The PDK used here is ASAP7 with modified .lib files: the timing, capacitance and power values were changed, while the .lef, .gds and wire RC files are unchanged. All results below are for the modified .lib, and differ from what the original PDK gives.

--- src/rtl/decode_stage.sv ---
// ---------------------------------------------------------------------------
// decode_stage
//
// Purpose:
//   ARM instruction decode stage built around a 2-entry skid buffer. Each
//   accepted instruction is decoded on entry and stored. The outputs always
//   present the oldest held entry, and every output is driven from a flop.
//
// Ports:
//   clk              rising-edge clock
//   reset            synchronous active-low reset
//   flush            discard all held instructions on the next edge
//   instrIn/pcIn     raw instruction word and its address
//   inValid/inReady  upstream handshake
//   outValid/outReady downstream handshake
//   opcode           shifter/ALU opcode (5'b11111 for unsupported classes)
//   immediateOperand instruction bit 25
//   data12Out        instruction bits [11:0]
//   branchOffset     instruction bits [23:0]
//   condCode         instruction bits [31:28]
//   setFlags         instruction bit 20
//   rnAddr/rdAddr/rmAddr instruction bits [19:16]/[15:12]/[3:0]
//   pcOut            address of the presented instruction
//   undefInstr       presented instruction is in an unsupported class
// ---------------------------------------------------------------------------
module decode_stage (
    input  logic        clk,
    input  logic        reset,
    input  logic        flush,
    input  logic [31:0] instrIn,
    input  logic [31:0] pcIn,
    input  logic        inValid,
    output logic        inReady,
    output logic        outValid,
    input  logic        outReady,
    output logic [4:0]  opcode,
    output logic        immediateOperand,
    output logic [11:0] data12Out,
    output logic [23:0] branchOffset,
    output logic [3:0]  condCode,
    output logic        setFlags,
    output logic [3:0]  rnAddr,
    output logic [3:0]  rdAddr,
    output logic [3:0]  rmAddr,
    output logic [31:0] pcOut,
    output logic        undefInstr
);

    typedef enum logic [1:0] {
        EMPTY = 2'd0,
        ONE   = 2'd1,
        FULL  = 2'd2
    } state_t;

    // One buffer entry, already decoded.
    typedef struct packed {
        logic [4:0]  opcode;
        logic        imm;
        logic [11:0] data12;
        logic [23:0] boff;
        logic [3:0]  cond;
        logic        setf;
        logic [3:0]  rn;
        logic [3:0]  rd;
        logic [3:0]  rm;
        logic [31:0] pc;
        logic        undef;
    } entry_t;

    state_t state_q, state_d;
    entry_t head_q, head_d;   // oldest entry, drives the outputs
    entry_t skid_q, skid_d;   // second entry, only meaningful in FULL
    logic   inReady_q;
    logic   outValid_q;

    entry_t dec_in;
    logic   in_xfer;
    logic   out_xfer;

    // Field extraction and class-based opcode for the incoming word.
    always_comb begin
        dec_in        = '0;
        dec_in.imm    = instrIn[25];
        dec_in.data12 = instrIn[11:0];
        dec_in.boff   = instrIn[23:0];
        dec_in.cond   = instrIn[31:28];
        dec_in.setf   = instrIn[20];
        dec_in.rn     = instrIn[19:16];
        dec_in.rd     = instrIn[15:12];
        dec_in.rm     = instrIn[3:0];
        dec_in.pc     = pcIn;
        if (instrIn[27:26] == 2'b00) begin
            dec_in.opcode = {1'b0, instrIn[24:21]};
        end else if (instrIn[27:26] == 2'b01) begin
            dec_in.opcode = 5'b10000;
        end else if (instrIn[27:25] == 3'b101) begin
            dec_in.opcode = 5'b10001;
        end else begin
            dec_in.opcode = 5'b11111;
            dec_in.undef  = 1'b1;
        end
    end

    assign in_xfer  = inValid & inReady_q;
    assign out_xfer = outValid_q & outReady;

    // Next-state and buffer data movement.
    always_comb begin
        state_d = state_q;
        head_d  = head_q;
        skid_d  = skid_q;
        if (flush) begin
            // Contents are left as-is; they are don't-care in EMPTY.
            state_d = EMPTY;
        end else begin
            unique case (state_q)
                EMPTY: begin
                    if (in_xfer) begin
                        head_d  = dec_in;
                        state_d = ONE;
                    end
                end
                ONE: begin
                    if (in_xfer && out_xfer) begin
                        head_d  = dec_in;
                    end else if (in_xfer) begin
                        skid_d  = dec_in;
                        state_d = FULL;
                    end else if (out_xfer) begin
                        state_d = EMPTY;
                    end
                end
                FULL: begin
                    // inReady is low here, so only a drain can occur.
                    if (out_xfer) begin
                        head_d  = skid_q;
                        state_d = ONE;
                    end
                end
                default: state_d = EMPTY;
            endcase
        end
    end

    // Handshake flags are registered copies of the next state so that they
    // depend on state alone and never on same-cycle inputs.
    always_ff @(posedge clk) begin
        if (!reset) begin
            state_q    <= EMPTY;
            head_q     <= '0;
            skid_q     <= '0;
            inReady_q  <= 1'b1;
            outValid_q <= 1'b0;
        end else begin
            state_q    <= state_d;
            head_q     <= head_d;
            skid_q     <= skid_d;
            inReady_q  <= (state_d != FULL);
            outValid_q <= (state_d != EMPTY);
        end
    end

    assign inReady          = inReady_q;
    assign outValid         = outValid_q;
    assign opcode           = head_q.opcode;
    assign immediateOperand = head_q.imm;
    assign data12Out        = head_q.data12;
    assign branchOffset     = head_q.boff;
    assign condCode         = head_q.cond;
    assign setFlags         = head_q.setf;
    assign rnAddr           = head_q.rn;
    assign rdAddr           = head_q.rd;
    assign rmAddr           = head_q.rm;
    assign pcOut            = head_q.pc;
    assign undefInstr       = head_q.undef;

endmodule

--- config.mk ---
export PLATFORM = asap7
export DESIGN_NAME = decode_stage
export DESIGN_NICKNAME = d
export VERILOG_FILES = /design/src/rtl/decode_stage.sv
export SDC_FILE = /design/constraint.sdc
export NUM_CORES = 1
export LEC_CHECK = 0
export BUFFER_PORTS_ARGS = -buffer_cell BUFx2_ASAP7_75t_R
export CORE_MARGIN = 1.5
export CORE_UTILIZATION = 61
export CORNER = TC
export CTS_CLUSTER_SIZE = 40
export DETAILED_ROUTE_END_ITERATION = 8
export PLACE_DENSITY = 0.9
export SYNTH_ARGS = -nofsm -noshare
export SYNTH_HDL_FRONTEND = slang
export SYNTH_SLANG_ARGS = --single-unit
export TC_NLDM_LIB_FILES = /design/modified/asap7sc7p5t_AO_RVT_TT_nldm_211120.lib /design/modified/asap7sc7p5t_INVBUF_RVT_TT_nldm_220122.lib /design/modified/asap7sc7p5t_OA_RVT_TT_nldm_211120.lib /design/modified/asap7sc7p5t_SIMPLE_RVT_TT_nldm_211120.lib /design/modified/asap7sc7p5t_SEQ_RVT_TT_nldm_220123.lib
export TNS_END_PERCENT = 30
--- constraint.sdc ---
# times in ps, capacitances in fF
create_clock -name clk -period 810 [get_ports clk]
set_clock_uncertainty 10 [all_clocks]
set_input_delay 202.5 -clock clk [delete_from_list [all_inputs] [get_ports clk]]
set_output_delay 202.5 -clock clk [all_outputs]
set_load 3 [all_outputs]
--- asap7_excerpts/config.mk ---
# Some lines of asap7/config.mk
# A value set with ?= is a default, which the design's own settings replace.
export DONT_USE_CELLS          = *x1p*_ASAP7* *xp*_ASAP7*
export DONT_USE_CELLS          += SDF* ICG*
export IO_PLACER_H             ?= M4
export IO_PLACER_V             ?= M5
export MIN_ROUTING_LAYER       ?= M2
export MIN_CLK_ROUTING_LAYER   ?= M4
export MAX_ROUTING_LAYER       ?= M7
--- asap7_excerpts/tech.lef ---
# Some lines of asap7/lef/asap7_tech_1x_201209.lef
LAYER M1
  TYPE ROUTING ;
  DIRECTION VERTICAL ;
  PITCH 0.036 ;
  WIDTH 0.018 ;
END M1
LAYER M2
  TYPE ROUTING ;
  DIRECTION HORIZONTAL ;
  WIDTH 0.018 ;
  PITCH 0.045 0.036 ;
END M2
LAYER M3
  TYPE ROUTING ;
  DIRECTION VERTICAL ;
  PITCH 0.036 ;
  WIDTH 0.018 ;
END M3
LAYER M4
  TYPE ROUTING ;
  DIRECTION HORIZONTAL ;
  PITCH 0.048 ;
  WIDTH 0.024 ;
END M4
LAYER M5
  TYPE ROUTING ;
  DIRECTION VERTICAL ;
  PITCH 0.048 ;
  WIDTH 0.024 ;
END M5
LAYER M6
  TYPE ROUTING ;
  DIRECTION HORIZONTAL ;
  PITCH 0.064 ;
  WIDTH 0.032 ;
END M6
LAYER M7
  TYPE ROUTING ;
  DIRECTION VERTICAL ;
  PITCH 0.064 ;
  WIDTH 0.032 ;
  TYPE ROUTING ;
  DIRECTION VERTICAL ;
END M7
# Some lines of asap7/lef/asap7sc7p5t_28_R_1x_220121a.lef
SITE asap7sc7p5t
  CLASS CORE ;
  SIZE 0.054 BY 0.270 ;
END asap7sc7p5t
--- asap7_excerpts/setRC.tcl ---
# Some lines of asap7/setRC.tcl
# Resistance in kohm and capacitance in fF, per um of wire. Final timing uses extracted values instead.
set_layer_rc -layer M2 -resistance 4.62311E-02 -capacitance 1.84542E-01
set_layer_rc -layer M3 -resistance 3.63251E-02 -capacitance 1.53955E-01
set_layer_rc -layer M4 -resistance 2.03083E-02 -capacitance 1.89434E-01
set_layer_rc -layer M5 -resistance 1.93005E-02 -capacitance 1.71593E-01
set_layer_rc -layer M6 -resistance 1.18619E-02 -capacitance 1.76146E-01
set_layer_rc -layer M7 -resistance 1.25311E-02 -capacitance 1.47030E-01
set_wire_rc -signal -resistance 3.23151E-02 -capacitance 1.73323E-01
set_wire_rc -clock -resistance 5.13971E-02 -capacitance 1.44549E-01
--- asap7_excerpts/modified/cells.lib ---
/* modified .lib (not the original values) */
/* Excerpt of the modified library that the flow read. Cells: for some kinds of gate, the type with
   the most total area after synthesis (run 1). It also covers part of the worst setup path after
   synthesis (run 1). Some of that path's arcs have their delay table, with only the index points
   near the path's slews and loads. Where several tables fit an arc's edges, the slowest sets its
   delay; tables that set no delay on this path are left out. The other tables are samples, cut to
   their first index points. Units and nominal conditions, the same in each file, are given once.
   Other cells, attributes and tables are omitted. */
/* /design/modified/asap7sc7p5t_AO_RVT_TT_nldm_211120.lib (modified) */
library (asap7sc7p5t_AO_RVT_TT_nldm_211120) {
  delay_model : table_lookup;
  capacitive_load_unit (1,ff);
  leakage_power_unit : "1pW";
  time_unit : "1ps";
  voltage_unit : "1V";
  nom_voltage : 0.7;
  lu_table_template (delay_template_7x7_x1) {
    variable_1 : input_net_transition;
    variable_2 : total_output_net_capacitance;
  }
  power_lut_template (power_template_7x7_x1) {
    variable_1 : input_transition_time;
    variable_2 : total_output_net_capacitance;
  }
  cell (AO31x2_ASAP7_75t_R) {
    area : 0.23328;
    leakage_power () {
      value : 429.258;
    }
    pin (Y) {
      direction : output;
      function : "(A1 * A2 * A3) + (B)";
      timing () {
        related_pin : "A2";
        timing_sense : positive_unate;
        timing_type : combinational;
        cell_rise (delay_template_7x7_x1) {
          index_1 ("20, 40");
          index_2 ("1.44, 2.88, 5.76");
          values ( \
            "20.8621, 23.9716, 29.3854", \
            "24.241, 27.4201, 32.9025" \
          );
        }
      }
      internal_power () {
        related_pin : "B";
        when : "(!A1 * !A2 * !A3)";
        rise_power (power_template_7x7_x1) {
          index_1 ("5, 10");
          index_2 ("1.44, 2.88");
          values ( \
            "0.168751, 0.178666", \
            "0.158225, 0.167523" \
          );
        }
      }
    }
    pin (A1) {
      direction : input;
      capacitance : 1.20724;
    }
    pin (A2) {
      direction : input;
      capacitance : 1.12372;
    }
    pin (A3) {
      direction : input;
      capacitance : 1.11251;
    }
    pin (B) {
      direction : input;
      capacitance : 0.993835;
    }
  }
}
/* /design/modified/asap7sc7p5t_INVBUF_RVT_TT_nldm_220122.lib (modified) */
library (asap7sc7p5t_INVBUF_RVT_TT_nldm_211120) {
  lu_table_template (delay_template_7x7_x1) {
    variable_1 : input_net_transition;
    variable_2 : total_output_net_capacitance;
  }
  cell (BUFx2_ASAP7_75t_R) {
    area : 0.0729;
    leakage_power () {
      value : 177.354;
    }
    pin (Y) {
      direction : output;
      function : "A";
    }
    pin (A) {
      direction : input;
      capacitance : 0.550307;
    }
  }
  cell (BUFx3_ASAP7_75t_R) {
    area : 0.08748;
    pin (Y) {
      direction : output;
      function : "A";
      timing () {
        related_pin : "A";
        timing_sense : positive_unate;
        timing_type : combinational;
        cell_rise (delay_template_7x7_x1) {
          index_1 ("5, 10, 20, 40");
          index_2 ("1.44, 2.88, 5.76, 11.52");
          values ( \
            "13.0355, 15.0815, 18.6697, 25.3642", \
            "14.5418, 16.5776, 20.1635, 26.8656", \
            "17.3394, 19.355, 22.9168, 29.547", \
            "21.783, 23.8586, 27.4801, 34.1938" \
          );
        }
      }
    }
    pin (A) {
      direction : input;
      capacitance : 0.648478;
    }
  }
  cell (INVx1_ASAP7_75t_R) {
    area : 0.04374;
    leakage_power () {
      value : 76.7382;
    }
    pin (Y) {
      direction : output;
      function : "!A";
      timing () {
        related_pin : "A";
        timing_sense : negative_unate;
        timing_type : combinational;
        cell_rise (delay_template_7x7_x1) {
          index_1 ("5, 10, 20");
          index_2 ("0.72, 1.44");
          values ( \
            "10.0844, 14.3682", \
            "12.7011, 16.9592", \
            "16.9261, 22.2922" \
          );
        }
      }
    }
    pin (A) {
      direction : input;
      capacitance : 0.768711;
    }
  }
}
/* /design/modified/asap7sc7p5t_OA_RVT_TT_nldm_211120.lib (modified) */
library (asap7sc7p5t_OA_RVT_TT_nldm_211120) {
  lu_table_template (delay_template_7x7_x1) {
    variable_1 : input_net_transition;
    variable_2 : total_output_net_capacitance;
  }
  power_lut_template (power_template_7x7_x1) {
    variable_1 : input_transition_time;
    variable_2 : total_output_net_capacitance;
  }
  cell (OA211x2_ASAP7_75t_R) {
    area : 0.11664;
    leakage_power () {
      value : 294.71;
    }
    pin (Y) {
      direction : output;
      function : "(A1 * B * C) + (A2 * B * C)";
      timing () {
        related_pin : "B";
        timing_sense : positive_unate;
        timing_type : combinational;
        when : "(A1 * !A2 * C)";
        cell_rise (delay_template_7x7_x1) {
          index_1 ("10, 20");
          index_2 ("1.44, 2.88, 5.76");
          values ( \
            "36.6075, 41.9921, 50.9912", \
            "39.7168, 45.0988, 54.0891" \
          );
        }
      }
      internal_power () {
        related_pin : "C";
        when : "(!A1 * A2 * B)";
        rise_power (power_template_7x7_x1) {
          index_1 ("5, 10");
          index_2 ("1.44, 2.88");
          values ( \
            "0.240835, 0.248746", \
            "0.238313, 0.246402" \
          );
        }
      }
    }
    pin (A1) {
      direction : input;
      capacitance : 0.605234;
    }
    pin (A2) {
      direction : input;
      capacitance : 0.640966;
    }
    pin (B) {
      direction : input;
      capacitance : 0.488327;
    }
    pin (C) {
      direction : input;
      capacitance : 0.501523;
    }
  }
  cell (OA21x2_ASAP7_75t_R) {
    area : 0.10206;
    pin (Y) {
      direction : output;
      function : "(A1 * B) + (A2 * B)";
      timing () {
        related_pin : "B";
        timing_sense : positive_unate;
        timing_type : combinational;
        when : "(A1 * !A2)";
        cell_rise (delay_template_7x7_x1) {
          index_1 ("10, 20");
          index_2 ("1.44, 2.88");
          values ( \
            "29.8267, 34.6055", \
            "32.8021, 37.5733" \
          );
        }
      }
    }
    pin (A1) {
      direction : input;
      capacitance : 0.687808;
    }
    pin (A2) {
      direction : input;
      capacitance : 0.725265;
    }
    pin (B) {
      direction : input;
      capacitance : 0.710091;
    }
  }
}
/* /design/modified/asap7sc7p5t_SIMPLE_RVT_TT_nldm_211120.lib (modified) */
library (asap7sc7p5t_SIMPLE_RVT_TT_nldm_211120) {
  lu_table_template (delay_template_7x7_x1) {
    variable_1 : input_net_transition;
    variable_2 : total_output_net_capacitance;
  }
  cell (AND3x1_ASAP7_75t_R) {
    area : 0.08748;
    leakage_power () {
      value : 139.049;
    }
    pin (Y) {
      direction : output;
      function : "(A * B * C)";
      timing () {
        related_pin : "A";
        timing_sense : positive_unate;
        timing_type : combinational;
        cell_rise (delay_template_7x7_x1) {
          index_1 ("5, 10, 20");
          index_2 ("0.72, 1.44");
          values ( \
            "28.9122, 33.905", \
            "30.6227, 35.6779", \
            "34.4059, 39.3158" \
          );
        }
      }
    }
    pin (A) {
      direction : input;
      capacitance : 0.619243;
    }
    pin (B) {
      direction : input;
      capacitance : 0.580666;
    }
    pin (C) {
      direction : input;
      capacitance : 0.579904;
    }
  }
  cell (NAND2x1_ASAP7_75t_R) {
    area : 0.08748;
    leakage_power () {
      value : 93.0602;
    }
    pin (Y) {
      direction : output;
      function : "(!A) + (!B)";
      timing () {
        related_pin : "A";
        timing_sense : negative_unate;
        timing_type : combinational;
        cell_rise (delay_template_7x7_x1) {
          index_1 ("5, 10, 20");
          index_2 ("0.72, 1.44");
          values ( \
            "11.7261, 15.0757", \
            "13.6645, 17.124", \
            "17.7983, 21.1926" \
          );
        }
      }
    }
    pin (A) {
      direction : input;
      capacitance : 1.28724;
    }
    pin (B) {
      direction : input;
      capacitance : 1.28743;
    }
  }
  cell (NOR2x1_ASAP7_75t_R) {
    area : 0.08748;
    leakage_power () {
      value : 92.731;
    }
    pin (Y) {
      direction : output;
      function : "(!A * !B)";
      timing () {
        related_pin : "A";
        timing_sense : negative_unate;
        timing_type : combinational;
        cell_rise (delay_template_7x7_x1) {
          index_1 ("5, 10");
          index_2 ("0.72, 1.44, 2.88");
          values ( \
            "7.40693, 9.64603, 14.0571", \
            "8.60691, 10.8637, 15.2977" \
          );
        }
      }
    }
    pin (A) {
      direction : input;
      capacitance : 0.931265;
    }
    pin (B) {
      direction : input;
      capacitance : 0.945977;
    }
  }
  cell (OR3x1_ASAP7_75t_R) {
    area : 0.08748;
    leakage_power () {
      value : 115.58;
    }
    pin (Y) {
      direction : output;
      function : "(A) + (B) + (C)";
      timing () {
        related_pin : "A";
        timing_sense : positive_unate;
        timing_type : combinational;
        cell_rise (delay_template_7x7_x1) {
          index_1 ("5, 10, 20");
          index_2 ("0.72, 1.44, 2.88");
          values ( \
            "11.8412, 14.5648, 19.7408", \
            "13.3326, 16.0511, 21.2352", \
            "15.8913, 18.6164, 23.8063" \
          );
        }
      }
    }
    pin (A) {
      direction : input;
      capacitance : 0.556018;
    }
    pin (B) {
      direction : input;
      capacitance : 0.519878;
    }
    pin (C) {
      direction : input;
      capacitance : 0.520147;
    }
  }
}
/* /design/modified/asap7sc7p5t_SEQ_RVT_TT_nldm_220123.lib (modified) */
library (asap7sc7p5t_SEQ_RVT_TT_nldm_220123) {
  lu_table_template (delay_template_7x7) {
    variable_1 : input_net_transition;
    variable_2 : total_output_net_capacitance;
  }
  power_lut_template (passive_power_template_7x1) {
    variable_1 : input_transition_time;
  }
  cell (DFFHQNx1_ASAP7_75t_R) {
    area : 0.2916;
    leakage_power () {
      value : 441.095;
    }
    pin (QN) {
      direction : output;
      function : "IQN";
      timing () {
        related_pin : "CLK";
        timing_sense : non_unate;
        timing_type : rising_edge;
        cell_rise (delay_template_7x7) {
          index_1 ("5, 10, 20");
          index_2 ("0.72, 1.44, 2.88");
          values ( \
            "49.2299, 54.3464, 62.6796", \
            "51.0419, 56.1642, 64.4992", \
            "54.4631, 59.5869, 67.9209" \
          );
        }
      }
    }
    pin (CLK) {
      direction : input;
      capacitance : 0.422515;
      internal_power () {
        when : "(!D * !QN)";
        fall_power (passive_power_template_7x1) {
          index_1 ("5, 10");
          values ( \
            "0.872232, 0.867016" \
          );
        }
      }
    }
    pin (D) {
      direction : input;
      capacitance : 0.497352;
    }
    ff (IQN,IQNN) {
      clocked_on : "CLK";
      next_state : "!D";
    }
  }
}
# results with the modified .lib
==> After elaboration in Yosys (flattened, before gate mapping) <==
Index checks and enable logic that the tools add are counted.
{ "totals": {"ff_bits": 188, "latch_bits": 0, "ramBits": 0, "rom_bits": 0, "in_bits": 69, "wordCells": 61, "n_memories": 0} }
{ "classes": {"add_sub_neg": 0, "multipliers": 0, "div": 0, "n_lt_le_gt_ge": 0, "n_eq_ne": 8, "n_shift": 0, "n_mux": 17, "n_bitwise": 4, "reduce_logical": 7} }
{ "op_table": {"columns": ["cell", "count"], "rows": [
  ["$mux W92", 3],
  ["$pmux W92 S3", 1],
  ["$mux W2", 6],
  ["$mux W4", 2],
  ["$ne A2 B2 Y1 const B", 4],
  ["$pmux W2 S3", 1],
  ["$mux W5", 1],
  ["$reduce_and A5 Y1", 1],
  ["$eq A2 B1 Y1 const B", 2],
  ["$logic_not A2 Y1", 2],
  ["$reduce_and A4 Y1", 1],
  ["$eq A3 B3 Y1 const B", 1],
  ["$mux W1", 3],
  ["$reduce_bool A3 Y1", 1],
  ["$and A1 B1 Y1", 2],
  ["$eq A2 B2 Y1 const B", 1],
  ["$not A1 Y1", 2],
  ["$reduce_bool A2 Y1", 1],
  ["$logic_and A1 B1 Y1", 1]
]} }

==> Longest topological paths before layout <==
Gate-level depths: netlist (run 1).
{ "logic_depth": {"depth_word": 7, "ltp_mapped": 7} }

==> Worst setup path after synthesis (run 1) <==
No wires, ideal clock.
{ "synth_path": {"path_kind": "input to register", "startpoint": "in flush", "endpoint": "reg head_q (netlist bit data12Out[0])", "t_arrival_ps": 366.5, "required_time_ps": 778.4, "path_slack_ps": 411.9, "cell_stages": 7, "n_path_buf": 3, "path_cell_list": "INVx1 > OA21x2 > BUFx3 > BUFx3 > BUFx3 > AO31x2 > OA211x2"} }
{ "synth_between": {"elab_chain_cells": 2} }
{ "synth_rtl": {"columns": ["element", "line", "source"], "rows": [
  ["start: declaration", "29", "input logic flush,"],
  ["$not A1 Y1 (no line)", null, null],
  ["$reduce_and A5 Y1 (no line)", null, null],
  ["end signal: assignment", "150", "head_q <= '0;"],
  ["end signal: assignment", "156", "head_q <= head_d;"],
  ["end: declaration", "71", "entry_t head_q, head_d;"]
]} }
Every way passes these cells.
A chain may end at the register's enable or synchronous reset.

==> Final worst setup path (run 1) <==
{ "layout_path": {"startpoint": "reg state_q[1]", "endpoint": "reg head_q (netlist bit pcOut[18])"} }
{ "layout_between": {"elab_chain_cells": 3} }
{ "layout_rtl": {"columns": ["element", "line", "source"], "rows": [
  ["start: declaration", "70", "state_t state_q, state_d;"],
  ["start signal: assignment", "155", "state_q <= state_d;"],
  ["$eq A2 B1 Y1 (tied with other cells)", "116", "unique case (state_q)"],
  ["$ne A2 B2 Y1 (no line) or $reduce_bool A3 Y1 (tied branches)", null, null],
  ["$reduce_and A5 Y1 (no line)", null, null]
]} }
Several ways; a longest one is shown, not always the timed one.

==> The excerpt's cells in the synthesized netlist (run 1) <==
{ "synth_cell_usage": {"columns": ["lib_cell", "count", "area_um2"], "rows": [
  ["DFFHQNx1", 138, 40.241],
  ["OA211x2", 133, 15.513],
  ["AO31x2", 64, 14.930],
  ["BUFx2", 90, 6.561],
  ["INVx1", 138, 6.036],
  ["OR3x1", 66, 5.774],
  ["AND3x1", 63, 5.511],
  ["BUFx3", 18, 1.575],
  ["NAND2x1", 5, 0.437],
  ["OA21x2", 3, 0.306],
  ["NOR2x1", 3, 0.262],
  ["types not in the excerpt (12)", 96, 9.171],
  ["total", 817, 106.317]
]} }

==> Cell delays on the worst setup path before layout (run 1) <==
No wires, ideal clock.
{ "synth_path_start": {"path_kind": "input to register", "input_arrival_ps": 202.5} }
{ "synth_arcs": {"columns": ["lib_cell", "pins", "edges", "input_transition_ps", "load_fF", "cell_delay_ps", "out_arrival_ps"], "rows": [
  ["INVx1", "A->Y", "fall->rise", 0.0, 0.71, 7.4, 209.9],
  ["OA21x2", "B->Y", "rise->rise", 11.2, 0.65, 27.6, 237.5],
  ["BUFx3", "A->Y", "rise->rise", 13.3, 5.05, 20.2, 257.7],
  ["BUFx3", "A->Y", "rise->rise", 16.2, 8.31, 24.8, 282.5],
  ["BUFx3", "A->Y", "rise->rise", 24.1, 11.24, 30.2, 312.7],
  ["AO31x2", "A2->Y", "rise->rise", 31.3, 0.49, 20.7, 333.4],
  ["OA211x2", "B->Y", "rise->rise", 10.2, 0.50, 33.1, 366.5]
]} }
{ "synth_path_end": {"t_arrival_ps": 366.5, "required_time_ps": 778.4, "path_slack_ps": 411.9} }

# results with the modified .lib
==> impl_metrics.ini, run 1 <==
[status]
outcome = complete, no violations

[synthesis]
synth_async_sr_flop_share_pct = 0
post_synthesis_cell_area_um2 = 106
ys_seq_area_share_pct = 37.8
syn_area_per_cell_um2 = 0.130
share_of_the_synthesized_area_in_the_top_cell_type_pct = 37.8
synth.cells.most_frequent = DFFHQNx1_ASAP7_75t_R, INVx1_ASAP7_75t_R, OA211x2_ASAP7_75t_R
synth_top_cells_by_area = DFFHQNx1_ASAP7_75t_R, OA211x2_ASAP7_75t_R, AO31x2_ASAP7_75t_R, BUFx2_ASAP7_75t_R, INVx1_ASAP7_75t_R
ys_seq_elements = 138
synth.lib_cells_used.distinct = 23
cell_type_with_the_largest_total_area_after_synthesis = DFFHQNx1_ASAP7_75t_R
synth_warnings = 1
synthesis.nets = 886
syn-instance-count = 817
ys.flop_type = DFFHQNx1_ASAP7_75t_R

[place]
portBuffers = 162
dpl-instance-area_um2 = 113
post-dp-hpwl_mm = 1.49
gp_congestion = 0.559

[floorplanning]
std_cell_rows = 48
die_h_um = 16.2
top_level_ports = 163
fp.dieArea_um2 = 262
die_x_um = 16.2
floorplan.initialDensity_pct = 62.3
core_area_um2 = 171

[sta]
worst-slew-pin-transition_ps = 249
tns_ps = 0
finalHoldViolations = 0
finalSetupViolCount = 0
grt_setup_unrepaired = no
final_critical_path_time_including_i_o_delays_and_setup_ps = 552
maxClockFrequency_mhz = 1810
max-slew-margin-rel_pct = 22.1
period_share_pct = 68.2
final_max_slew_viol_count = 0

[cts]
worst_setup_hold_path_clk_slew_ps = 11
post_cts_hold_buffer_count = 0
deepest_level_of_the_cts_h_tree = 4
clk_root_buffer_cell = BUFx4_ASAP7_75t_R
cts_buffer_depth = 2
numCtsBuffers = 17
cts_resized = 0
clock_tree_from_tritoncts = built
cts_setup_buffers = 0
clk-insertion-delay-late_ps = 71
numClockSinks = 138

[pwr]
power.share.clock_pct = 35.0
switching_share_pct = 19.2
combinationalPowerShare_pct = 15.9
power.share.sequential_pct = 49.1
finalPower_uw = 686
power_switching_uw = 132
vdd_drop_max_mv = 2.14
power.static_leakage_uw = 0.177
internal_power_uw = 554
power_per_cell_area_nw_per_um2 = 5820

[final_layout]
multi_input_area_um2 = 51.0
nFillCells = 813
ff_latch_area_um2 = 40.3
antenna_cells_inserted = 0
drive_gt1_share_pct = 46.0
nets = 964
final_cell_area_um2 = 118
areaGrowthSynthToFinish_pct = 11.0

[setup_path]
cp-startpoint = state_q[1]$_SDFF_PN0_
setup.reg_to_reg.worst_slack_ps = 258
critical_path_at_ps = 596
critPathMostFrequentCell = BUFx3_ASAP7_75t_R
total_stage_count_of_the_critical_path = 6
critPathKind = flop to flop
kind_of_start_point_of_the_critical_path = flop
slowest_cell_delay_on_critical_path_ps = 120
worst_path_dominant_cell_family = compound AO/OA/AOI/OAI gates
critPathCaptureType = flop
worst_r2r_startpoint = state_q[1]$_SDFF_PN0_
path_cells = INVx3 > BUFx3 > AO21x2 > NAND3x2 > BUFx3 > OA211x2
worst-path-max-fanout = 68
worstRegToRegCells = 6
worst-path-buf-inv = 3
slowest_stage = NAND3x2_ASAP7_75t_R
worst_ep_required_time_ps = 854
rr_endpoint = pcOut[18]$_SDFFE_PN0P_

[route]
dr.first_iter.drc_count = 244
drcViolationCount = 0
detail_route.first_pass.iterations = 5
viasPerCell = 7.93
vias = 7943
routed_wl_mm = 2.37
route.detailed.wl_per_inst_um = 2.36
route.m4.wl_um = 355
wl_m2_um = 789
wl_m3_mm = 1.10
final_antenna_net_count = 0

[hold_path]
min_delay_path_depth = 2
hold_path_end = opcode[1]$_SDFFE_PN0P_
holdCritPathClass = flop to flop
min-delay-start = skid_q[88]$_SDFFE_PN0P_

[global_routing]
grt_start_max_net_pins = 84
grt_pass1_vias = 7028
grt_overflow_total = 0
global_route.usage.total_pct = 10.7
grt_first_pass_wirelength_mm = 3.65

[flow_run]
max_cap_viol_count = 0
[per-stage QoR]
step / setup slack, ps / util [%] / hold slack [ps] / std cells
finish: 258 / 69.1 / 66.4 / 1002
global route: 251 / 69.1 / 68.6 / 1002
CTS: 289 / 69.1 / 65.6 / 1002
detailed placement: 241 / 66.2 / 66.5 / 972
global placement: 246 / 66.2 / 68.0 / 972
floorplan: 412 / - / 64.2 / 817
[layer usage]
metal,up-vias,track usage (%),share of wire (%)
M4,121,3.85,15
M7,-,0,0
M1,2982,-,-
M3,736,20.1,46
M5,2,3.85,5.2
M2,4102,24.4,33
M6,0,0,0
[worst max path at each step]
stage,to
floorplan,data12Out[0]$_SDFFE_PN0P_
global placement,pcOut[14]$_SDFFE_PN0P_
global route,pcOut[24]$_SDFFE_PN0P_
detailed placement,pcOut[19]$_SDFFE_PN0P_
CTS,pcOut[18]$_SDFFE_PN0P_
finish,pcOut[18]$_SDFFE_PN0P_
[flip-flops by register name, summed over array words and instances (netlist names)]
signal and flops:
immediateOperand 1, skid_q 67, state_q 2, undefInstr 1, pcOut 32, data12Out 11, opcode 5, condCode 4
outValid 1, branchOffset 13, inReady 1
[power groups by stage]
stage                     clock network [µW]  registers [µW]  logic [µW]
after floorplan                            0             344        88.8
after global placement                     0             344         108
after detailed placement                   0             344         109
after CTS                                241             337         109
after global routing                     247             337         113
final                                    240             337         109
[worst min-delay path, stage by stage (launching register included)]
cell and delay (ps):
DFFHQNx1_ASAP7_75t_R 59, NAND2x1_ASAP7_75t_R 13, AO32x1_ASAP7_75t_R 21
[layout make-up]
cell class	count	share of cell area [%]
Multi-Input combinational cell	425	43.2
Sequential cell	138	34.1
Timing Repair Buffer	172	10.9
Inverter	141	5.28
Clock buffer	25	3.88
Tap cell	96	2.37
Clock inverter	5	0.260
[cell usage in the layout, fill, tap and decap left out, drive strengths merged]
cell type  instances
AND2               7
AND3              63
AND4               1
AO21              67
AO22               1
AO31              64
AO32               3
AOI22              1
BUF              197
DFFHQN           138
INV              146
NAND2              5
NAND3              1
NOR2               3
OA21               3
OA211            133
OAI21              2
OR3               66
OR4                5
[cells by family after synthesis]
| family | synth area share (%) |
|---|---|
| and+or+nand+nor | 12.7 |
| buffers and inverters | 14.2 |
| AOI/OAI and AO/OA | 35.3 |
| DFF | 37.8 |
Note: power is estimated with default switching activity, not from simulation.
==> run 2, diff against run 1 <==
--- a/config.mk
+++ b/config.mk
@@ -7,11 +7,11 @@
 export LEC_CHECK = 0
 export BUFFER_PORTS_ARGS = -buffer_cell BUFx2_ASAP7_75t_R
 export CORE_MARGIN = 1.5
-export CORE_UTILIZATION = 61
+export CORE_UTILIZATION = 56
 export CORNER = TC
 export CTS_CLUSTER_SIZE = 40
 export DETAILED_ROUTE_END_ITERATION = 8
-export PLACE_DENSITY = 0.9
+export PLACE_DENSITY = 0.84
 export SYNTH_ARGS = -nofsm -noshare
 export SYNTH_HDL_FRONTEND = slang
 export SYNTH_SLANG_ARGS = --single-unit
==> constraint.sdc (replaced) <==
# times in ps, capacitances in fF
create_clock -name clk -period 540 [get_ports clk]
set_clock_uncertainty 10 [all_clocks]
set_input_delay 135 -clock clk [delete_from_list [all_inputs] [get_ports clk]]
set_output_delay 135 -clock clk [all_outputs]
set_load 3 [all_outputs]
# results with the modified .lib
==> impl_metrics.ini, run 2 (synthesized netlist as in run 1, its figures left out) <==
[sta]
finalSetupViolCount = 0
grt_setup_unrepaired = no
final_critical_path_time_including_i_o_delays_and_setup_ps = 401
period_share_pct = 74.3
finalHoldViolations = 0
tns_ps = 0
maxClockFrequency_mhz = 2490
timing.final.ws_setup_ps = 139
worst-slew-pin-transition_ps = 184
final_max_slew_viol_count = 0
max-slew-margin-rel_pct = 42.6

[pwr]
combinationalPowerShare_pct = 16.3
internal_power_uw = 818
power_per_cell_area_nw_per_um2 = 8520
power_switching_uw = 192
vdd_drop_max_mv = 2.96
switching_share_pct = 19.0
power.share.sequential_pct = 50.0
power.share.clock_pct = 33.7
finalPower_uw = 1010
power.static_leakage_uw = 0.178

[place]
gp_congestion = 0.530
post-dp-hpwl_mm = 1.46
placedCellCount = 983
post-place-ws_ps = 132
portBuffers = 162

[floorplanning]
floorplan.initialDensity_pct = 57.4
top_level_ports = 163
die_x_um = 16.8
std_cell_rows = 50
die_h_um = 16.8
core_area_um2 = 185
fp.dieArea_um2 = 282

[final_layout]
drive_gt1_share_pct = 46.3
multi_input_area_um2 = 51.0
layoutNonFillerInstCount = 1010
layout_commonest_cell = BUFx2_ASAP7_75t_R
antenna_cells_inserted = 0
most-common-layout-cells = BUFx2_ASAP7_75t_R, INVx1_ASAP7_75t_R, DFFHQNx1_ASAP7_75t_R
max_ffs_per_register = 67
largest_register_by_flop_count = skid_q
ff_latch_area_um2 = 40.3
nFillCells = 939
final_core_utilization_pct = 64.1
nets = 971
areaGrowthSynthToFinish_pct = 11.6

[route]
drcViolationCount = 0
routed_wl_mm = 2.31
viasPerCell = 7.72
vias = 7800
dr.first_iter.drc_count = 150
route.detailed.wl_per_inst_um = 2.28
detail_route.first_pass.iterations = 3
final_antenna_net_count = 0

[global_routing]
grt_overflow_total = 0
grt_start_max_net_pins = 69
grt_first_pass_wirelength_mm = 3.61
grt_pass1_vias = 6989
global_route.usage.total_pct = 9.78

[hold_path]
holdCritPathClass = flop to flop

[cts]
numClockSinks = 138
post_cts_hold_buffer_count = 0
worst_setup_hold_path_clk_slew_ps = 11
cts_buffer_depth = 2
deepest_level_of_the_cts_h_tree = 4
cts_resized = 0
clk-insertion-delay-late_ps = 70
cts_setup_buffers = 0
clock_tree_from_tritoncts = built
clk_root_buffer_cell = BUFx4_ASAP7_75t_R
numCtsBuffers = 17

[setup_path]
kind_of_start_point_of_the_critical_path = flop
setup.reg_to_reg.worst_slack_ps = 139
critPathKind = flop to flop
rr_endpoint = opcode[4]$_SDFFE_PN0P_
crit_path_end = opcode[4]$_SDFFE_PN0P_
critical_path_at_ps = 452
worst_r2r_startpoint = state_q[1]$_SDFF_PN0_
worst-path-max-fanout = 50
critPathCaptureType = flop
worst_ep_required_time_ps = 591
cp-startpoint = state_q[1]$_SDFF_PN0_
worstRegToRegCells = 6

[status]
outcome = complete, no violations

[flow_run]
max_cap_viol_count = 0
[run 2: cell types whose count changed in the layout (fill, tap and decap cells not counted), sizes merged]
cell,previous run,this run
BUF,197,204
INV,146,143
[run 2: worst max-delay path, stage by stage, from the launching register on]
cell,delay (ps)
DFFHQNx1_ASAP7_75t_R,78
INVx3_ASAP7_75t_R,57
BUFx3_ASAP7_75t_R,65
NAND2x1_ASAP7_75t_R,42
BUFx3_ASAP7_75t_R,59
OAI21x1_ASAP7_75t_R,25
OA211x2_ASAP7_75t_R,49
[run 2: through the flow]
step,hold WS (ps),area (µm²)
final,64.8,119
after floorplan,64.2,106
after CTS,64.4,119
after global placement,65.5,114
after detailed placement,66.4,114
after global routing,65.9,119
[run 2: power groups by stage]
stage	Sequential (µW)	Combinational, µW	Clock (µW)
after global routing	505	171	353
after CTS	506	166	342
after detailed placement	517	165	0
after global placement	517	164	0
after floorplan	515	133	0
final	505	165	340
[run 2: cell type report]
| class | count | share of cell area (%) |
|---|---|---|
| Clock buffer | 25 | 3.70 |
| Clock inverter | 2 | 0.111 |
| Inverter | 141 | 5.25 |
| Multi-Input combinational cell | 425 | 43.0 |
| Sequential cell | 138 | 33.9 |
| Tap cell | 100 | 2.46 |
| Timing Repair Buffer | 179 | 11.6 |
[run 2: worst min path at each step]
stage	start	to	slack, ps	cells past startpoint
floorplan	skid_q[88]$_SDFFE_PN0P_	opcode[1]$_SDFFE_PN0P_	64	2
global placement	skid_q[88]$_SDFFE_PN0P_	opcode[1]$_SDFFE_PN0P_	66	2
detailed placement	skid_q[88]$_SDFFE_PN0P_	opcode[1]$_SDFFE_PN0P_	66	2
CTS	skid_q[88]$_SDFFE_PN0P_	opcode[1]$_SDFFE_PN0P_	64	2
global route	skid_q[88]$_SDFFE_PN0P_	opcode[1]$_SDFFE_PN0P_	66	2
finish	skid_q[88]$_SDFFE_PN0P_	opcode[1]$_SDFFE_PN0P_	65	2
[run 2: metal layers]
layer  wire (µm)  track usage [%]  share of wire, %  up-vias
M1             -                -                 -     2993
M2           904             23.5                39     4137
M3          1020             17.7                44      550
M4           259             3.01                11      120
M5           123             3.78               5.3        0
M6             0                0                 0        0
M7             0                0                 0        -
==> run 3, diff against run 2 <==
--- a/config.mk
+++ b/config.mk
@@ -5,13 +5,14 @@
 export SDC_FILE = /design/constraint.sdc
 export NUM_CORES = 1
 export LEC_CHECK = 0
+export ABC_AREA = 1
 export BUFFER_PORTS_ARGS = -buffer_cell BUFx2_ASAP7_75t_R
 export CORE_MARGIN = 1.5
-export CORE_UTILIZATION = 56
+export CORE_UTILIZATION = 52
 export CORNER = TC
 export CTS_CLUSTER_SIZE = 40
 export DETAILED_ROUTE_END_ITERATION = 8
-export PLACE_DENSITY = 0.84
+export PLACE_DENSITY = 0.81
 export SYNTH_ARGS = -nofsm -noshare
 export SYNTH_HDL_FRONTEND = slang
 export SYNTH_SLANG_ARGS = --single-unit
==> constraint.sdc (replaced) <==
# times in ps, capacitances in fF
create_clock -name clk -period 327 [get_ports clk]
set_clock_uncertainty 10 [all_clocks]
set_input_delay 81.75 -clock clk [delete_from_list [all_inputs] [get_ports clk]]
set_output_delay 81.75 -clock clk [all_outputs]
set_load 3 [all_outputs]
# results with the modified .lib
==> impl_metrics.ini, run 3 <==
[status]
outcome = complete, no violations

[floorplanning]
die_h_um = 17.8
floorplan.initialDensity_pct = 52.9
std_cell_rows = 54
fp.dieArea_um2 = 317
die_x_um = 17.8
core_area_um2 = 216
top_level_ports = 163

[pwr]
power.static_leakage_uw = 0.170
finalPower_uw = 1750
vdd_drop_max_mv = 5.44
power_per_cell_area_nw_per_um2 = 13700

[setup_path]
critical_path_at_ps = 352
rr_endpoint = branchOffset[19]$_SDFFE_PN0P_
critPathKind = flop to flop
critPathCaptureType = flop
worst_ep_required_time_ps = 378
worstRegToRegCells = 7
worst_r2r_startpoint = state_q[0]$_SDFF_PN0_
kind_of_start_point_of_the_critical_path = flop
worst-path-max-fanout = 61
setup.reg_to_reg.worst_slack_ps = 27

[global_routing]
global_route.usage.total_pct = 8.07
grt_start_max_net_pins = 67
grt_first_pass_wirelength_mm = 3.43
grt_overflow_total = 0
grt_pass1_vias = 7256

[synthesis]
cell_type_with_the_largest_total_area_after_synthesis = DFFHQNx1_ASAP7_75t_R
synth_top_cells_by_area = DFFHQNx1_ASAP7_75t_R, NOR2x1_ASAP7_75t_R, AOI211x1_ASAP7_75t_R, AO21x1_ASAP7_75t_R, INVx1_ASAP7_75t_R
ys.flop_type = DFFHQNx1_ASAP7_75t_R
ys_seq_area_share_pct = 35.3
syn-instance-count = 942
synth_async_sr_flop_share_pct = 0
ys_seq_elements = 138
synth.lib_cells_used.distinct = 22
syn_area_per_cell_um2 = 0.121
synth_warnings = 1
yosys.cell_count.top_type = INVx1_ASAP7_75t_R
synthesis.nets = 1011
synth.cells.most_frequent = INVx1_ASAP7_75t_R, NOR2x1_ASAP7_75t_R, DFFHQNx1_ASAP7_75t_R
post_synthesis_cell_area_um2 = 114
share_of_the_synthesized_area_in_the_top_cell_type_pct = 35.3

[final_layout]
layout_commonest_cell = INVx1_ASAP7_75t_R
drive_gt1_share_pct = 25.7
nFillCells = 1132
most-common-layout-cells = INVx1_ASAP7_75t_R, BUFx2_ASAP7_75t_R, NOR2x1_ASAP7_75t_R
layoutNonFillerInstCount = 1171
antenna_cells_inserted = 0
areaGrowthSynthToFinish_pct = 12.5
max_ffs_per_register = 67
largest_register_by_flop_count = skid_q
final_cell_area_um2 = 128
nets = 1120

[sta]
final_critical_path_time_including_i_o_delays_and_setup_ps = 300
tns_ps = 0
finalSetupViolCount = 0
maxClockFrequency_mhz = 3330
timing.final.ws_setup_ps = 26.5
final_max_slew_viol_count = 0
finalHoldViolations = 0
period_share_pct = 91.9
grt_setup_unrepaired = no
worst-slew-pin-transition_ps = 144
max-slew-margin-rel_pct = 54.9

[place]
post-dp-hpwl_mm = 1.50
portBuffers = 162
post-place-ws_ps = 40.4
placedCellCount = 1140
dpl-instance-area_um2 = 123
gp_congestion = 0.539

[hold_path]
min_delay_path_depth = 3
hold_path_end = skid_q[67]$_SDFFE_PN0P_
min-delay-start = instrIn[17]
holdCritPathClass = input port to flop

[flow_run]
max_cap_viol_count = 0

[route]
routed_wl_mm = 2.05
detail_route.first_pass.iterations = 4
vias = 7305
dr.first_iter.drc_count = 125
final_antenna_net_count = 0
drcViolationCount = 0
route.detailed.wl_per_inst_um = 1.75
viasPerCell = 6.24

[cts]
clk-insertion-delay-late_ps = 70
cts_setup_buffers = 0
numClockSinks = 138
cts_buffer_depth = 2
post_cts_hold_buffer_count = 0
cts_resized = 0
clock_tree_from_tritoncts = built
worst_setup_hold_path_clk_slew_ps = 13
clk_root_buffer_cell = BUFx4_ASAP7_75t_R
deepest_level_of_the_cts_h_tree = 4
numCtsBuffers = 17
-- run 3: cell types whose count changed after synthesis, moves of 66 or more --
cell                  delta
OA211x2_ASAP7_75t_R    -133
AOI21x1_ASAP7_75t_R     +70
AOI211x1_ASAP7_75t_R    +66
OR3x1_ASAP7_75t_R       -66
NOR2x1_ASAP7_75t_R     +153
-- run 3: cell families after synthesis --
logic type,Yosys count,synth area share (%)
flip-flops,138,35.3
AND/OR/NAND/NOR,241,21.6
AO/OA/AOI/OAI,264,27.1
buffers and inverters,299,16.0
-- run 3: per-stage QoR --
stage	util (%)	hold slack, ps
after global routing	59.5	28.8
after detailed placement	56.8	55.4
after global placement	56.8	54.8
final	59.5	31.0
after floorplan	-	53.5
after CTS	59.5	29.5
-- run 3: how the worst max path moves through the flow --
stage / start / end / slack, ps / cells past startpoint
6_report: state_q[0]$_SDFF_PN0_ / branchOffset[19]$_SDFFE_PN0P_ / 27 / 7
5_1_grt: state_q[1]$_SDFF_PN0_ / skid_q[74]$_SDFFE_PN0P_ / 26 / 7
4_1_cts: state_q[1]$_SDFF_PN0_ / data12Out[10]$_SDFFE_PN0P_ / 42 / 7
3_5_place_dp: state_q[1]$_SDFF_PN0_ / data12Out[9]$_SDFFE_PN0P_ / 40 / 7
3_3_place_gp: inValid / data12Out[10]$_SDFFE_PN0P_ / 45 / 8
2_1_floorplan: state_q[1]$_SDFF_PN0_ / branchOffset[19]$_SDFFE_PN0P_ / 67 / 8
-- run 3: where the power goes --
part | leakage [µW] | switching (µW) | total, µW | internal, µW
Sequential | 0.0586 | 11.7 | 825 | 813
Combinational | 0.100 | 142 | 247 | 105
Clock | 0.0108 | 183 | 682 | 499
-- run 3: final cells by class --
cell class                 count  area [µm²]  share of cell area, %
inverter                     209        9.37                   7.31
clock buffer                  29        5.54                   4.32
tap                          108        3.15                   2.46
multi-input combinational    505        55.6                   43.3
sequential                   138        40.2                   31.4
timing repair buffer         180        14.3                   11.1
clock inverter                 2       0.131                  0.102
-- run 3: critical path, stage by stage (launching register included) --
cell and delay (ps):
DFFHQNx1_ASAP7_75t_R 80, INVx3_ASAP7_75t_R 34, NOR2x2_ASAP7_75t_R 20, BUFx6f_ASAP7_75t_R 31
NOR2x1_ASAP7_75t_R 21, AO21x1_ASAP7_75t_R 29, NAND2x2_ASAP7_75t_R 15, AOI21x1_ASAP7_75t_R 9
-- run 3: layer usage --
metal / GRT usage [%] / part of all wire, % / vias up / routed length [µm]
M2: 17.5 / 40 / 3788 / 816
M3: 16.1 / 48 / 313 / 988
M5: 3.26 / 5.8 / 0 / 119
M1: - / - / 3092 / -
M4: 2.56 / 6.2 / 112 / 128
M6: 0 / 0 / 0 / 0
M7: 0 / 0 / - / 0
